[config.mk]
export PLATFORM = asap7
export DESIGN_NAME = shift_sequencer_flat
export DESIGN_NICKNAME = d
export VERILOG_FILES = /design/src/rtl/shift_pkg.sv /design/src/rtl/shift_sequencer_if.sv /design/src/rtl/shift_step.sv /design/src/rtl/shift_sequencer.sv /design/src/flat_wrapper.sv
export SDC_FILE = /design/constraint.sdc
export NUM_CORES = 1
export LEC_CHECK = 0
export BUFFER_PORTS_ARGS = -buffer_cell BUFx4_ASAP7_75t_R
export CAP_MARGIN = 0
export CORE_MARGIN = 1
export CORE_UTILIZATION = 45
export CORNER = TC
export DETAILED_ROUTE_END_ITERATION = 7
export PLACE_DENSITY = 0.76
export SYNTH_ARGS = -nofsm -noshare
export SYNTH_HDL_FRONTEND = slang
export SYNTH_SLANG_ARGS = --single-unit
[constraint.sdc]
# times in ps, capacitances in fF
create_clock -name clk -period 430 [get_ports clk]
set_clock_uncertainty 20 [all_clocks]
set_input_delay 86 -clock clk [delete_from_list [all_inputs] [get_ports clk]]
set_output_delay 86 -clock clk [all_outputs]
set_load 1 [all_outputs]
[src/rtl/shift_pkg.sv]
// Shared definitions for the shift sequencer: default widths, op codes and
// FSM state encoding.
package shift_pkg;

  localparam int unsigned DATA_W_DEF = 32;
  localparam int unsigned AMT_W_DEF  = 5;

  // Shift op encodings; 2'b10 is reserved and executes as SLL.
  localparam logic [1:0] SH_SLL = 2'b00;
  localparam logic [1:0] SH_SRL = 2'b01;
  localparam logic [1:0] SH_SRA = 2'b11;

  typedef enum logic [1:0] {
    S_IDLE  = 2'b00,
    S_SHIFT = 2'b01,
    S_DONE  = 2'b10
  } state_t;

endpackage

[src/rtl/shift_sequencer_if.sv]
// Decode/EX-side bundle for the shift sequencer.
//   master: decode side (drives start and operands, observes status/result)
//   slave : the sequencer
//   start/op/var_sel/shamt/rs/rt : request and operands
//   busy/stall/done/result       : status and shifted value
interface shift_sequencer_if #(
  parameter int unsigned DATA_W = shift_pkg::DATA_W_DEF,
  parameter int unsigned AMT_W  = shift_pkg::AMT_W_DEF
);

  logic              start;
  logic [1:0]        op;
  logic              var_sel;
  logic [AMT_W-1:0]  shamt;
  logic [DATA_W-1:0] rs;
  logic [DATA_W-1:0] rt;
  logic              busy;
  logic              stall;
  logic              done;
  logic [DATA_W-1:0] result;

  modport master (
    output start, op, var_sel, shamt, rs, rt,
    input  busy, stall, done, result
  );

  modport slave (
    input  start, op, var_sel, shamt, rs, rt,
    output busy, stall, done, result
  );

endinterface

[src/rtl/shift_step.sv]
// Combinational single-bit shift of data by op.
//   data    : value to shift
//   op      : SLL / SRL / SRA (reserved code shifts left)
//   stepped : data shifted by one position
module shift_step
  import shift_pkg::*;
#(
  parameter int unsigned DATA_W = DATA_W_DEF
) (
  input  logic [DATA_W-1:0] data,
  input  logic [1:0]        op,
  output logic [DATA_W-1:0] stepped
);

  always_comb begin
    stepped = {data[DATA_W-2:0], 1'b0};
    unique case (op)
      SH_SRL:  stepped = {1'b0, data[DATA_W-1:1]};
      SH_SRA:  stepped = {data[DATA_W-1], data[DATA_W-1:1]};
      default: stepped = {data[DATA_W-2:0], 1'b0};
    endcase
  end

endmodule

[src/rtl/shift_sequencer.sv]
// Multi-cycle shift controller: shifts rt one bit per cycle by an amount
// taken from shamt or rs[4:0], stalling the pipeline while it runs.
//   clk, rst_n : clock, asynchronous active-low reset
//   bus        : slave side of shift_sequencer_if
module shift_sequencer
  import shift_pkg::*;
#(
  parameter int unsigned DATA_W = DATA_W_DEF,
  parameter int unsigned AMT_W  = AMT_W_DEF
) (
  input logic              clk,
  input logic              rst_n,
  shift_sequencer_if.slave bus
);

  state_t            state_q, state_d;
  logic [AMT_W-1:0]  cnt_q, cnt_d;
  logic [DATA_W-1:0] data_q, data_d;
  logic [1:0]        op_q, op_d;
  logic [DATA_W-1:0] result_q, result_d;
  logic              busy_q, busy_d;
  logic              done_q, done_d;
  logic [AMT_W-1:0]  amt;
  logic [DATA_W-1:0] stepped;
  logic              stall_c;
  logic              rs_high_unused;

  // Only the low AMT_W bits of rs carry a shift amount.
  assign rs_high_unused = ^bus.rs[DATA_W-1:AMT_W];

  shift_step #(.DATA_W(DATA_W)) u_step (
    .data    (data_q),
    .op      (op_q),
    .stepped (stepped)
  );

  // State, counter and datapath registers.
  always_ff @(posedge clk or negedge rst_n) begin
    if (!rst_n) begin
      state_q  <= S_IDLE;
      cnt_q    <= '0;
      data_q   <= '0;
      op_q     <= SH_SLL;
      result_q <= '0;
      busy_q   <= 1'b0;
      done_q   <= 1'b0;
    end else begin
      state_q  <= state_d;
      cnt_q    <= cnt_d;
      data_q   <= data_d;
      op_q     <= op_d;
      result_q <= result_d;
      busy_q   <= busy_d;
      done_q   <= done_d;
    end
  end

  // Next-state and datapath update; result is loaded on entry to DONE so it
  // is visible in the same cycle as the done pulse.
  always_comb begin
    state_d  = state_q;
    cnt_d    = cnt_q;
    data_d   = data_q;
    op_d     = op_q;
    result_d = result_q;
    // Amount is an unsigned 5-bit value; upper bits are implicitly zero.
    amt      = bus.var_sel ? bus.rs[AMT_W-1:0] : bus.shamt;

    unique case (state_q)
      S_IDLE: begin
        if (bus.start) begin
          data_d = bus.rt;
          op_d   = bus.op;
          if (amt == '0) begin
            state_d  = S_DONE;
            result_d = bus.rt;
          end else begin
            cnt_d   = amt;
            state_d = S_SHIFT;
          end
        end
      end
      S_SHIFT: begin
        data_d = stepped;
        cnt_d  = cnt_q - AMT_W'(1);
        if (cnt_q == AMT_W'(1)) begin
          state_d  = S_DONE;
          result_d = stepped;
        end
      end
      S_DONE:  state_d = S_IDLE;
      default: state_d = S_IDLE;
    endcase

    busy_d = (state_d == S_SHIFT);
    done_d = (state_d == S_DONE);
  end

  // Stall must rise in the accepting cycle itself, hence combinational.
  assign stall_c = ((state_q == S_IDLE) && bus.start) || (state_q == S_SHIFT);

  assign bus.stall  = stall_c;
  assign bus.busy   = busy_q;
  assign bus.done   = done_q;
  assign bus.result = result_q;

endmodule

[src/flat_wrapper.sv]
// flat-port wrapper written by rule: the top's interface ports become plain ports
module shift_sequencer_flat import shift_pkg::*;
#(
  parameter int unsigned DATA_W = DATA_W_DEF,
  parameter int unsigned AMT_W  = AMT_W_DEF
)
  (clk, rst_n, bus_start, bus_op, bus_var_sel, bus_shamt, bus_rs, bus_rt, bus_busy, bus_stall, bus_done, bus_result);
  shift_sequencer_if #(.DATA_W(DATA_W), .AMT_W(AMT_W)) bus_i ();
  input logic clk;
  input logic rst_n;
  input wire logic [$bits(bus_i.start)-1:0] bus_start;
  input wire logic [$bits(bus_i.op)-1:0] bus_op;
  input wire logic [$bits(bus_i.var_sel)-1:0] bus_var_sel;
  input wire logic [$bits(bus_i.shamt)-1:0] bus_shamt;
  input wire logic [$bits(bus_i.rs)-1:0] bus_rs;
  input wire logic [$bits(bus_i.rt)-1:0] bus_rt;
  output wire logic [$bits(bus_i.busy)-1:0] bus_busy;
  output wire logic [$bits(bus_i.stall)-1:0] bus_stall;
  output wire logic [$bits(bus_i.done)-1:0] bus_done;
  output wire logic [$bits(bus_i.result)-1:0] bus_result;
  assign bus_i.start = bus_start;
  assign bus_i.op = bus_op;
  assign bus_i.var_sel = bus_var_sel;
  assign bus_i.shamt = bus_shamt;
  assign bus_i.rs = bus_rs;
  assign bus_i.rt = bus_rt;
  assign bus_busy = bus_i.busy;
  assign bus_stall = bus_i.stall;
  assign bus_done = bus_i.done;
  assign bus_result = bus_i.result;
  shift_sequencer #(.DATA_W(DATA_W), .AMT_W(AMT_W)) u_core (.clk(clk), .rst_n(rst_n), .bus(bus_i));
endmodule
Yosys cells after proc, flatten, opt, wreduce, memory -nomap -nowiden
Cells that the tools add are included.

Bits in registers: 75. Bits of input ports: 75. Word-level logic and storage cells: 42.

Add/subtract/negate cells: 1. Equality and inequality tests: 10. Multiplexer cells: 15. Reduce and logical (&&, ||, !) cells: 9.

Operator list (count): case mux 32 bit (2 select lines) (3); 2-to-1 mux 32 bit (4); 2-to-1 mux 5 bit (3); case mux 5 bit (2 select lines) (1); equality test 2 x 1 -> 1 bit, second input constant (3); 2-to-1 mux 2 bit (3); equality test 5 x 1 -> 1 bit, second input constant (1); zero test 5 bit (1); subtractor 5 x 1 -> 5 bit, second input constant (1); equality test 2 bit, second input constant (2); inequality test 2 x 1 -> 1 bit, second input constant (2); inequality test 2 bit, second input constant (2); case mux 2 bit (2 select lines) (1); AND reduction 2 bit (2); AND reduction 4 bit (1); AND reduction 3 bit (1); zero test 2 bit (1); nonzero test 2 bit (1); logical AND 1 bit (1); logical OR 1 bit (1).

Depth between registers and ports, before layout
Gate-level depths: netlist (run 1).

Depth in word-level cells: 6. Mapped depth: 7. Mapped depth without buffers: 6.

Cells and area by module
A second synthesis (run 1) with hierarchy kept.

Cell total of the unflattened synthesis: 529. Area total of the unflattened synthesis: 67.155 um2.

Modules (own cells, without submodules): shift_sequencer (times used 1, cells each 459, area each 60.449 um2); shift_step (times used 1, cells each 70, area each 6.707 um2).

Worst setup path after synthesis (run 1)
Ideal clock, no wire load.

Path kind: input port to flip-flop. From: input port bus_shamt[1]. To: register u_core.result_q[17] (netlist: u_core.bus.result[17]). Library setup time: 28.5 ps. Arrival: 251.2 ps. Data required time: 381.5 ps. Path slack: 130.3 ps. Cell stages on the path: 6. Cells stage by stage: OR4x1 > OA31x2 > OAI21x1 > NAND2x2 > BUFx12f > AOI22x1.

Cells in the longest elaborated chain, start to end: 4.

RTL lines: from (decl) (line flat_wrapper.sv:14) `input wire logic [$bits(bus_i.shamt)-1:0] bus_shamt;`; 2-to-1 mux 5 bit (line shift_sequencer.sv:67) `amt = bus.var_sel ? bus.rs[AMT_W-1:0] : bus.shamt;`; zero test 5 bit (line shift_sequencer.sv:74) `if (amt == '0) begin`; inequality test 2 x 1 -> 1 bit (no source line); AND reduction 4 bit (no source line); to (signal assigned) (line shift_sequencer.sv:52) `result_q <= result_d;`; to (decl) (line shift_sequencer.sv:20) `logic [DATA_W-1:0] result_q, result_d;`.

No other way between the ends. A chain may end at the register's enable or synchronous reset.

Final worst setup path (run 1)
From: register u_core.state_q[0]. To: output port bus_stall.

Cells in the longest elaborated chain, start to end: 3. Elaborated cells on any way between the ends: 4.

RTL lines: from (decl) (line shift_sequencer.sv:16) `state_t state_q, state_d;`; from (signal assigned) (line shift_sequencer.sv:48) `state_q <= state_d;`; zero test 2 bit (line shift_sequencer.sv:100) `assign stall_c = ((state_q == S_IDLE) && bus.start) || (state_q == S_SHIFT);`; logical AND 1 bit (line shift_sequencer.sv:100); logical OR 1 bit * (line shift_sequencer.sv:100); to (decl) (line flat_wrapper.sv:18) `output wire logic [$bits(bus_i.stall)-1:0] bus_stall;`.

Every way passes the cells marked *; elsewhere a longest branch is shown, timed or not.

==> flow_summary.json, run 1 <==
{
  "fp.dieW_um": 13.4,
  "p_per_area_nw_per_um2": 18300,
  "design.die.area_sq_um": 179,
  "cts_tree": "done",
  "yosysSeqAreaShare_pct": 47.5,
  "io_pins": 110,
  "path_clk_slew_ps": 21,
  "worstHoldStart": "bus_op[1]",
  "r2r.worst_path.cells": 7,
  "syn-instance-count": 386,
  "layout_common_cells": "BUFx4 (91), DFFASRHQNx1 (73), TIEHIx1 (73), INVx1 (46), AND2x2 (36)",
  "ys_warn_count": 1,
  "wl_m2_um": 431,
  "drt-initial-drc-count": 106,
  "tightest_slew_ps": 183,
  "required_ps": 324,
  "syn_area_per_cell_sq_um": 0.151,
  "r2r_slack_ps": 71,
  "worst_ir_drop_vdd_mv": 5.53,
  "start_util_pct": 46.4,
  "fin_crit_ps": 404,
  "yosysTopAreaCellShare_pct": 47.5,
  "drv_cap": 0,
  "final_common_cell": "BUFx4",
  "synth_area_leaders": "DFFASRHQNx1 (47%), AOI22x1 (7.5%), AOI21x1 (6.6%)",
  "r2r_start": "u_core.state_q[0]$_DFF_PN0_",
  "wl_m3_um": 541,
  "via_per_inst": 6.70,
  "setup_tns_ps": 0,
  "fin_cells": 620,
  "crit_type": "reg -> out",
  "hold_class": "in -> reg",
  "grt_pass1_wl_um": 1890,
  "holdBufCountCts": 0,
  "cts_made_buffers": 9,
  "vias": 4156,
  "grt.total_usage_pct": 8.17,
  "hpwlAfterDp_um": 812,
  "max_freq_mhz": 2480,
  "rsz0062_at_grt": "false",
  "yosysTopAreaCell": "DFFASRHQNx1",
  "holdWs_ps": 30.9,
  "drc": 0,
  "diodes": 0,
  "grt_pass1_vias": 4031,
  "hold_viol_final": 0,
  "gp_congestion": 0.546,
  "rows": 41,
  "htree_levels": 3,
  "clk_path_buf_depth": 2,
  "syn2layout_area_growth_pct": 23.5,
  "arrival_ps": 298,
  "crit_end": "bus_stall",
  "drv_slew": 0,
  "grt_max_degree": 74,
  "first_pass_iters": 3,
  "max_slew_margin_pct": 42.9,
  "place_area_sq_um": 70.2,
  "status": "completed",
  "cts_setup_buffers": 0,
  "crit_fanout": 18,
  "clk_latency_ps": 63,
  "fin_util_pct": 57.3,
  "die_h_um": 13.4,
  "start_kind": "flop",
  "yosysUniqueCellTypes": 30,
  "final.period_utilization_pct": 93.9,
  "grt.overflow.total": 0,
  "routedWlPerCell_um": 1.83,
  "port_buffers": 82,
  "synth-seq-cells": 73,
  "cellLeakagePower_nw": 47.0,
  "cts_resized": 0,
  "cts_sinks": 73,
  "nNetsFinal": 608,
  "drive_gt1_share_pct": 34.8,
  "m4_length_um": 113,
  "wl_um": 1140,
  "crit_path_start": "u_core.state_q[0]$_DFF_PN0_",
  "design_area_sq_um": 71.9,
  "endpoint_kind": "output port",
  "netlist_area_sq_um": 58.3,
  "timing.rr.end": "u_core.bus.result[28]$_DFFE_PN0P_",
  "clockRootBuffer": "BUFx4",
  "core_sq_um": 126,
  "dp.cells": 604,
  "finalSetupViolations": 0,
  "n_fill_cell": 655,
  "ant_nets": 0
}
## area by class of cell
cell class                      count  area, sq um  area share, %
Sequential cell                    73         27.7           38.5
Tie cell                           73         3.19           4.44
Inverter                           47         2.08           2.90
Multi-Input combinational cell    239         25.7           35.8
Clock buffer                       15         1.69           2.35
Clock inverter                      1       0.0875          0.122
Tap cell                           82         2.39           3.32
Timing Repair Buffer               90         9.07           12.6
## state kept, by name (all words and copies together) (netlist names)
register,cells
u_core.cnt_q,5
u_core.op_q,2
u_core.bus.done,1
u_core.data_q,32
u_core.state_q,1
u_core.bus.result,32
## routing by layer
metal	GRT usage (%)	part of all wire, %	up-vias
M1	-	-	1555
M4	2.83	9.9	50
M2	18.6	38	2289
M7	0	0	-
M5	3.12	4.4	0
M6	0	0	0
M3	15.8	48	262
## synth_stat cells (all sizes together)
cell type	number
DFFASRHQN	73
INV	47
AND2	37
NAND2	36
AO21	35
AOI21	33
OA211	32
AOI22	30
BUF	26
AOI211	5
AND3	4
AO32	4
OR2	4
NOR2	3
OA21	3
OR3	3
AO22	2
OA33	2
OAI21	2
OR4	2
AND5	1
OA31	1
TIEHI	1
## report_power, final
group	switching (mW)	leakage, nW	internal [mW]	total (mW)
Sequential	0.0920	13.4	0.369	0.461
Combinational	0.374	31.4	0.343	0.717
Clock	0.0674	2.17	0.0705	0.138
Total	0.534	47.0	0.782	1.32
## how the worst min path moves through the flow
stage / end / slack (ps) / depth (start not counted)
5_1_grt: u_core.op_q[0]$_DFFE_PN0P_ / 27 / 2
4_1_cts: u_core.op_q[1]$_DFFE_PN0P_ / 29 / 2
3_5_place_dp: u_core.bus.result[10]$_DFFE_PN0P_ / 37 / 1
2_1_floorplan: u_core.bus.result[10]$_DFFE_PN0P_ / 35 / 1
3_3_place_gp: u_core.bus.result[23]$_DFFE_PN0P_ / 37 / 1
6_report: u_core.op_q[1]$_DFFE_PN0P_ / 31 / 2
## critical path, stage by stage, from the launching register on
cell	delay (ps)
DFFASRHQNx1	82
INVx3	27
OAI21x1	15
INVx1	59
BUFx4	50
## kinds of logic (layout without fill, tap and decap cells)
group	Yosys count	count (layout)	synth area share, %
buffers and inverters	73	153	8.23
AOI/OAI and AO/OA	149	149	30.3
DFF	73	73	47.5
other	1	73	0.0751
and+or+nand+nor	90	90	13.9
## stage by stage
step                      power, mW  setup WS [ps]
after floorplan                1.07            130
after global placement         1.18           79.8
after detailed placement       1.19           76.5
after CTS                      1.32           27.5
after global routing           1.37           15.1
final                          1.32           26.2
(Power assumes the default switching activity.)
==> run 2, diff against run 1 <==
--- a/config.mk
+++ b/config.mk
@@ -10,6 +10,7 @@
 export CORE_MARGIN = 1
 export CORE_UTILIZATION = 45
 export CORNER = TC
+export CTS_BUF_LIST = BUFx2_ASAP7_75t_R BUFx4_ASAP7_75t_R BUFx8_ASAP7_75t_R
 export DETAILED_ROUTE_END_ITERATION = 7
 export PLACE_DENSITY = 0.76
 export SYNTH_ARGS = -nofsm -noshare
==> constraint.sdc (replaced) <==
# times in ps, capacitances in fF
create_clock -name clk -period 510 [get_ports clk]
set_clock_uncertainty 20 [all_clocks]
set_input_delay 102 -clock clk [delete_from_list [all_inputs] [get_ports clk]]
set_output_delay 102 -clock clk [all_outputs]
set_load 1 [all_outputs]
==> run 2 against run 1 <==
Against the previous run: register-to-register slack better by 72 ps; non-clock buffer count down 2; critical path depth unchanged; hold slack gained 5.3 ps; cell area is 0.36% lower; sequential share of layout area up 0.14 points; sequential power down 16%; first-iteration DRC count increased by 27%; power fell by 16%; final cell count fell by 0.32%; critical path type unchanged; largest power group unchanged; highest routed layer unchanged.
==> flow_summary.json, run 2 (synthesis results as in run 1) <==
{
  "grt_pass1_vias": 4050,
  "crit_slowest_cell": "DFFASRHQNx1",
  "fin_cells": 618,
  "crit_buf_inv": 3,
  "hold_class": "reg -> reg",
  "tightest_slew_ps": 221,
  "cts_setup_buffers": 0,
  "drv_slew": 0,
  "drc": 0,
  "multi_input_comb_area_sq_um": 25.7,
  "design.die.area_sq_um": 179,
  "crit_type": "reg -> out",
  "endpoint_kind": "output port",
  "final.period_utilization_pct": 80.6,
  "min_path_cells": 1,
  "max_slew_margin_pct": 31.0,
  "required_ps": 388,
  "grt_pass1_wl_um": 1910,
  "routedWlPerCell_um": 1.88,
  "rsz0062_at_grt": "false",
  "path_cells": "INVx3 -> OAI21x1 -> INVx1 -> BUFx4",
  "syn2layout_area_growth_pct": 23.0,
  "start_util_pct": 46.4,
  "cellLeakagePower_nw": 46.6,
  "grt_max_degree": 74,
  "vias": 4194,
  "cts_sinks": 73,
  "rows": 41,
  "path_depth": 4,
  "crit_path_start": "u_core.state_q[0]$_DFF_PN0_",
  "arrival_ps": 289,
  "regArea_sq_um": 27.7,
  "fin_crit_ps": 411,
  "via_per_inst": 6.79,
  "die_h_um": 13.4,
  "diodes": 0,
  "drive_gt1_share_pct": 34.5,
  "max_freq_mhz": 2430,
  "final_common_cell": "BUFx4",
  "p_per_area_nw_per_um2": 15400,
  "crit_family": "buffers and inverters",
  "first_pass_iters": 4,
  "htree_levels": 3,
  "n_fill_cell": 669,
  "wl_um": 1160,
  "path_clk_slew_ps": 23,
  "crit_fanout": 15,
  "p_total_mw": 1.10,
  "design_area_sq_um": 71.7,
  "m4_length_um": 113,
  "clockRootBuffer": "BUFx4",
  "wl_m3_um": 565,
  "worstHoldStart": "u_core.bus.result[4]$_DFFE_PN0P_",
  "status": "completed",
  "r2r_start": "u_core.state_q[0]$_DFF_PN0_",
  "gp_congestion": 0.543,
  "grt.overflow.total": 0,
  "cts_tree": "done",
  "worst_ir_drop_vdd_mv": 4.78,
  "place_area_sq_um": 70.0,
  "drt-initial-drc-count": 135,
  "fp.dieW_um": 13.4,
  "port_buffers": 82,
  "grt.total_usage_pct": 8.22,
  "clk_latency_ps": 62,
  "pre_cts_ws_ps": 117,
  "start_kind": "flop",
  "setup_ws_ps": 99.0,
  "cts_made_buffers": 9,
  "nNetsFinal": 606,
  "hold_viol_final": 0,
  "cpPeakStageDelay_ps": 83,
  "wl_m2_um": 441,
  "setup_tns_ps": 0,
  "core_sq_um": 126,
  "clk_path_buf_depth": 2,
  "holdBufCountCts": 0,
  "dp.cells": 602,
  "ant_nets": 0,
  "layout_common_cells": "BUFx4 (91), DFFASRHQNx1 (73), TIEHIx1 (73), INVx1 (46), AND2x2 (36)",
  "io_pins": 110,
  "hpwlAfterDp_um": 809,
  "cts_resized": 0,
  "finalSetupViolations": 0,
  "r2r.worst_path.cells": 7,
  "drv_cap": 0
}
-- run 2: cell count changes in the layout (fill, tap and decap cells not counted) --
| cell | previous run | this run |
|---|---|---|
| BUFx10 | 1 | 0 |
| BUFx3 | 8 | 5 |
| BUFx6f | 0 | 1 |
| INVx3 | 1 | 3 |
| INVx4 | 1 | 0 |
-- run 2: area by class of cell --
| type | instances | share of cell area, % |
|---|---|---|
| flip-flops and latches | 73 | 38.6 |
| multi-input cells | 239 | 35.9 |
| clock inverters | 2 | 0.203 |
| well taps | 82 | 3.34 |
| inverters | 47 | 2.91 |
| repair buffers | 88 | 12.5 |
| tie cells | 73 | 4.45 |
| clock buffers | 14 | 2.07 |
-- run 2: metal layers --
layer	GRT usage [%]	vias up	share of wire, %
M2	18.9	2333	38
M7	0	-	0
M5	2.96	0	3.8
M3	15.9	261	49
M1	-	1551	-
M6	0	0	0
M4	2.79	49	9.7
-- run 2: power breakdown --
part | internal (mW) | total, mW | switching [mW]
Sequential | 0.311 | 0.389 | 0.0786
Clock | 0.0520 | 0.110 | 0.0576
Combinational | 0.288 | 0.604 | 0.317
-- run 2: final timing paths --
path / to / slack (ps)
setup / recovery: bus_stall / 99
hold / removal: u_core.bus.result[4]$_DFFE_PN0P_ / 36
setup reg to reg: u_core.bus.result[9]$_DFFE_PN0P_ / 143
hold reg to reg: u_core.bus.result[4]$_DFFE_PN0P_ / 36
max in group asynchronous: u_core.cnt_q[1]$_DFFE_PN0P_ / 374
min in group asynchronous: u_core.bus.result[5]$_DFFE_PN0P_ / 47
-- run 2: metrics by stage --
| stage | util [%] | hold WS (ps) |
|---|---|---|
| final | 57.1 | 36.2 |
| after global routing | 57.1 | 37.6 |
| after CTS | 57.1 | 36.8 |
| after detailed placement | 55.8 | 37.2 |
| after global placement | 55.8 | 37.0 |
| after floorplan | - | 35.0 |
==> run 3, diff against run 2 <==
==> constraint.sdc (replaced) <==
# times in ps, capacitances in fF
create_clock -name clk -period 400 [get_ports clk]
set_clock_uncertainty 20 [all_clocks]
set_input_delay 80 -clock clk [delete_from_list [all_inputs] [get_ports clk]]
set_output_delay 80 -clock clk [all_outputs]
set_load 1 [all_outputs]
==> run 3 against run 2 <==
Against the previous run: final cell count rose by 0.49%; core utilization rose by 0.37 points; first-iteration DRC count rose by 4.4%; critical path depth rose by 1; highest routed layer unchanged; combinational power rose by 29%; via count fell by 1.4%; clock power rose by 36%; sequential cell count did not move; register-to-register slack got worse by 80 ps.
==> flow_summary.json, run 3 (synthesis results as in run 1) <==
{
  "crit_fanout": 27,
  "p_clk_share_pct": 10.5,
  "arrival_ps": 284,
  "wl_m2_um": 449,
  "clockRootBuffer": "BUFx4",
  "cts_made_buffers": 9,
  "diodes": 0,
  "grt_pass1_vias": 4057,
  "pwr-share-seq_pct": 34.8,
  "final_common_cell": "BUFx4",
  "clk_latency_ps": 63,
  "worstHoldStart": "bus_op[1]",
  "vias": 4136,
  "clk_path_buf_depth": 2,
  "p_per_area_nw_per_um2": 19700,
  "fin_cells": 621,
  "drt-initial-drc-count": 141,
  "drv_cap": 0,
  "n_fill_cell": 667,
  "start_util_pct": 46.4,
  "core_sq_um": 126,
  "grt.overflow.total": 0,
  "wl_m3_um": 548,
  "htree_levels": 3,
  "dp.cells": 604,
  "setup_tns_ps": 0,
  "design.die.area_sq_um": 179,
  "p_sw_mw": 0.576,
  "worst_ir_drop_vdd_mv": 5.70,
  "drive_gt1_share_pct": 34.9,
  "routedWlPerCell_um": 1.86,
  "tightest_slew_ps": 187,
  "r2r.worst_path.cells": 5,
  "drc": 0,
  "m4_length_um": 101,
  "hpwlAfterDp_um": 814,
  "die_h_um": 13.4,
  "cts_sinks": 73,
  "final.period_utilization_pct": 95.9,
  "first_pass_iters": 3,
  "max_slew_margin_pct": 41.5,
  "crit_type": "reg -> out",
  "hold_class": "in -> reg",
  "endpoint_kind": "output port",
  "status": "completed",
  "fin_crit_ps": 384,
  "syn2layout_area_growth_pct": 23.8,
  "combPwrFrac_pct": 54.6,
  "port_buffers": 82,
  "required_ps": 300,
  "start_kind": "flop",
  "wl_um": 1150,
  "grt_pass1_wl_um": 1920,
  "gp_congestion": 0.544,
  "fp.dieW_um": 13.4,
  "crit_path_start": "u_core.state_q[0]$_DFF_PN0_",
  "path_clk_slew_ps": 23,
  "fin_util_pct": 57.5,
  "rsz0062_at_grt": "false",
  "holdWs_ps": 22.5,
  "finalSetupViolations": 0,
  "io_pins": 110,
  "nNetsFinal": 609,
  "max_freq_mhz": 2610,
  "rows": 41,
  "r2r_start": "u_core.bus.done$_DFF_PN0_",
  "grt_max_degree": 74,
  "cellLeakagePower_nw": 47.3,
  "cts_tree": "done",
  "timing.rr.end": "u_core.bus.result[10]$_DFFE_PN0P_",
  "crit_end": "bus_stall",
  "r2r_slack_ps": 64,
  "ant_nets": 0,
  "p_sw_share_pct": 40.5,
  "layout_common_cells": "BUFx4 (91), DFFASRHQNx1 (73), TIEHIx1 (73), INVx1 (46), AND2x2 (36)",
  "p_int_mw": 0.845,
  "grt.total_usage_pct": 8.26,
  "hold_viol_final": 0,
  "via_per_inst": 6.66,
  "drv_slew": 0
}
[run 3: changes by cell type in the layout (fill, tap and decap cells not counted)]
cell | previous run | this run
BUFx2 | 3 | 1
BUFx3 | 5 | 7
BUFx4f | 0 | 1
BUFx8 | 2 | 4
INVx2 | 0 | 2
INVx3 | 3 | 1
[run 3: per-layer routing]
layer	GRT usage [%]	up-vias	part of all wire (%)
M6	0	0	0
M5	3.66	0	4.8
M3	15.9	242	47
M2	18.9	2285	39
M7	0	-	0
M1	-	1557	-
M4	2.45	52	8.8
[run 3: what timing repair did]
| action | in CTS | in global routing |
|---|---|---|
| endpoints found under the setup margin | 1 | 1 |
| endpoints found under the hold margin | 0 | 0 |
| setup buffers | 1 | 0 |
| hold buffers | 0 | 0 |
| resized for setup | 0 | 1 |
[run 3: worst min-delay path by stage]
stage / to / slack (ps) / cells after the start
finish: u_core.op_q[1]$_DFFE_PN0P_ / 22 / 2
floorplan: u_core.bus.result[10]$_DFFE_PN0P_ / 35 / 1
CTS: u_core.op_q[1]$_DFFE_PN0P_ / 22 / 2
detailed placement: u_core.bus.result[13]$_DFFE_PN0P_ / 37 / 1
global route: u_core.op_q[1]$_DFFE_PN0P_ / 18 / 2
global placement: u_core.bus.result[4]$_DFFE_PN0P_ / 37 / 1
[run 3: per-stage QoR]
stage | worst slack (ps) | instance area [sq um] | total power, mW
finish | 16.4 | 72.1 | 1.42
global placement | 57.2 | 70.2 | 1.27
floorplan | 106 | 61.4 | 1.15
CTS | 13.5 | 72.1 | 1.42
global route | 5.45 | 72.1 | 1.48
detailed placement | 56.3 | 70.2 | 1.28
[run 3: final cells by class]
class | instances | area, sq um | share of cell area [%]
clock buffer | 14 | 1.69 | 2.34
clock inverter | 2 | 0.117 | 0.162
inverter | 47 | 2.08 | 2.89
multi-input combinational | 239 | 25.7 | 35.7
sequential | 73 | 27.7 | 38.4
tap | 82 | 2.39 | 3.31
tie | 73 | 3.19 | 4.43
timing repair buffer | 91 | 9.24 | 12.8
[run 3: critical path, stage by stage, from the launching register on]
cell,delay [ps]
DFFASRHQNx1,74
INVx3,24
OAI21x1,15
INVx1,28
BUFx4f,40
BUFx4,35
[run 3: power groups by stage]
stage | clock (mW) | combinational [mW] | sequential [mW]
finish | 0.150 | 0.777 | 0.495
global route | 0.158 | 0.819 | 0.503
CTS | 0.151 | 0.778 | 0.494
detailed placement | 0 | 0.773 | 0.503
global placement | 0 | 0.766 | 0.500
floorplan | 0 | 0.658 | 0.489
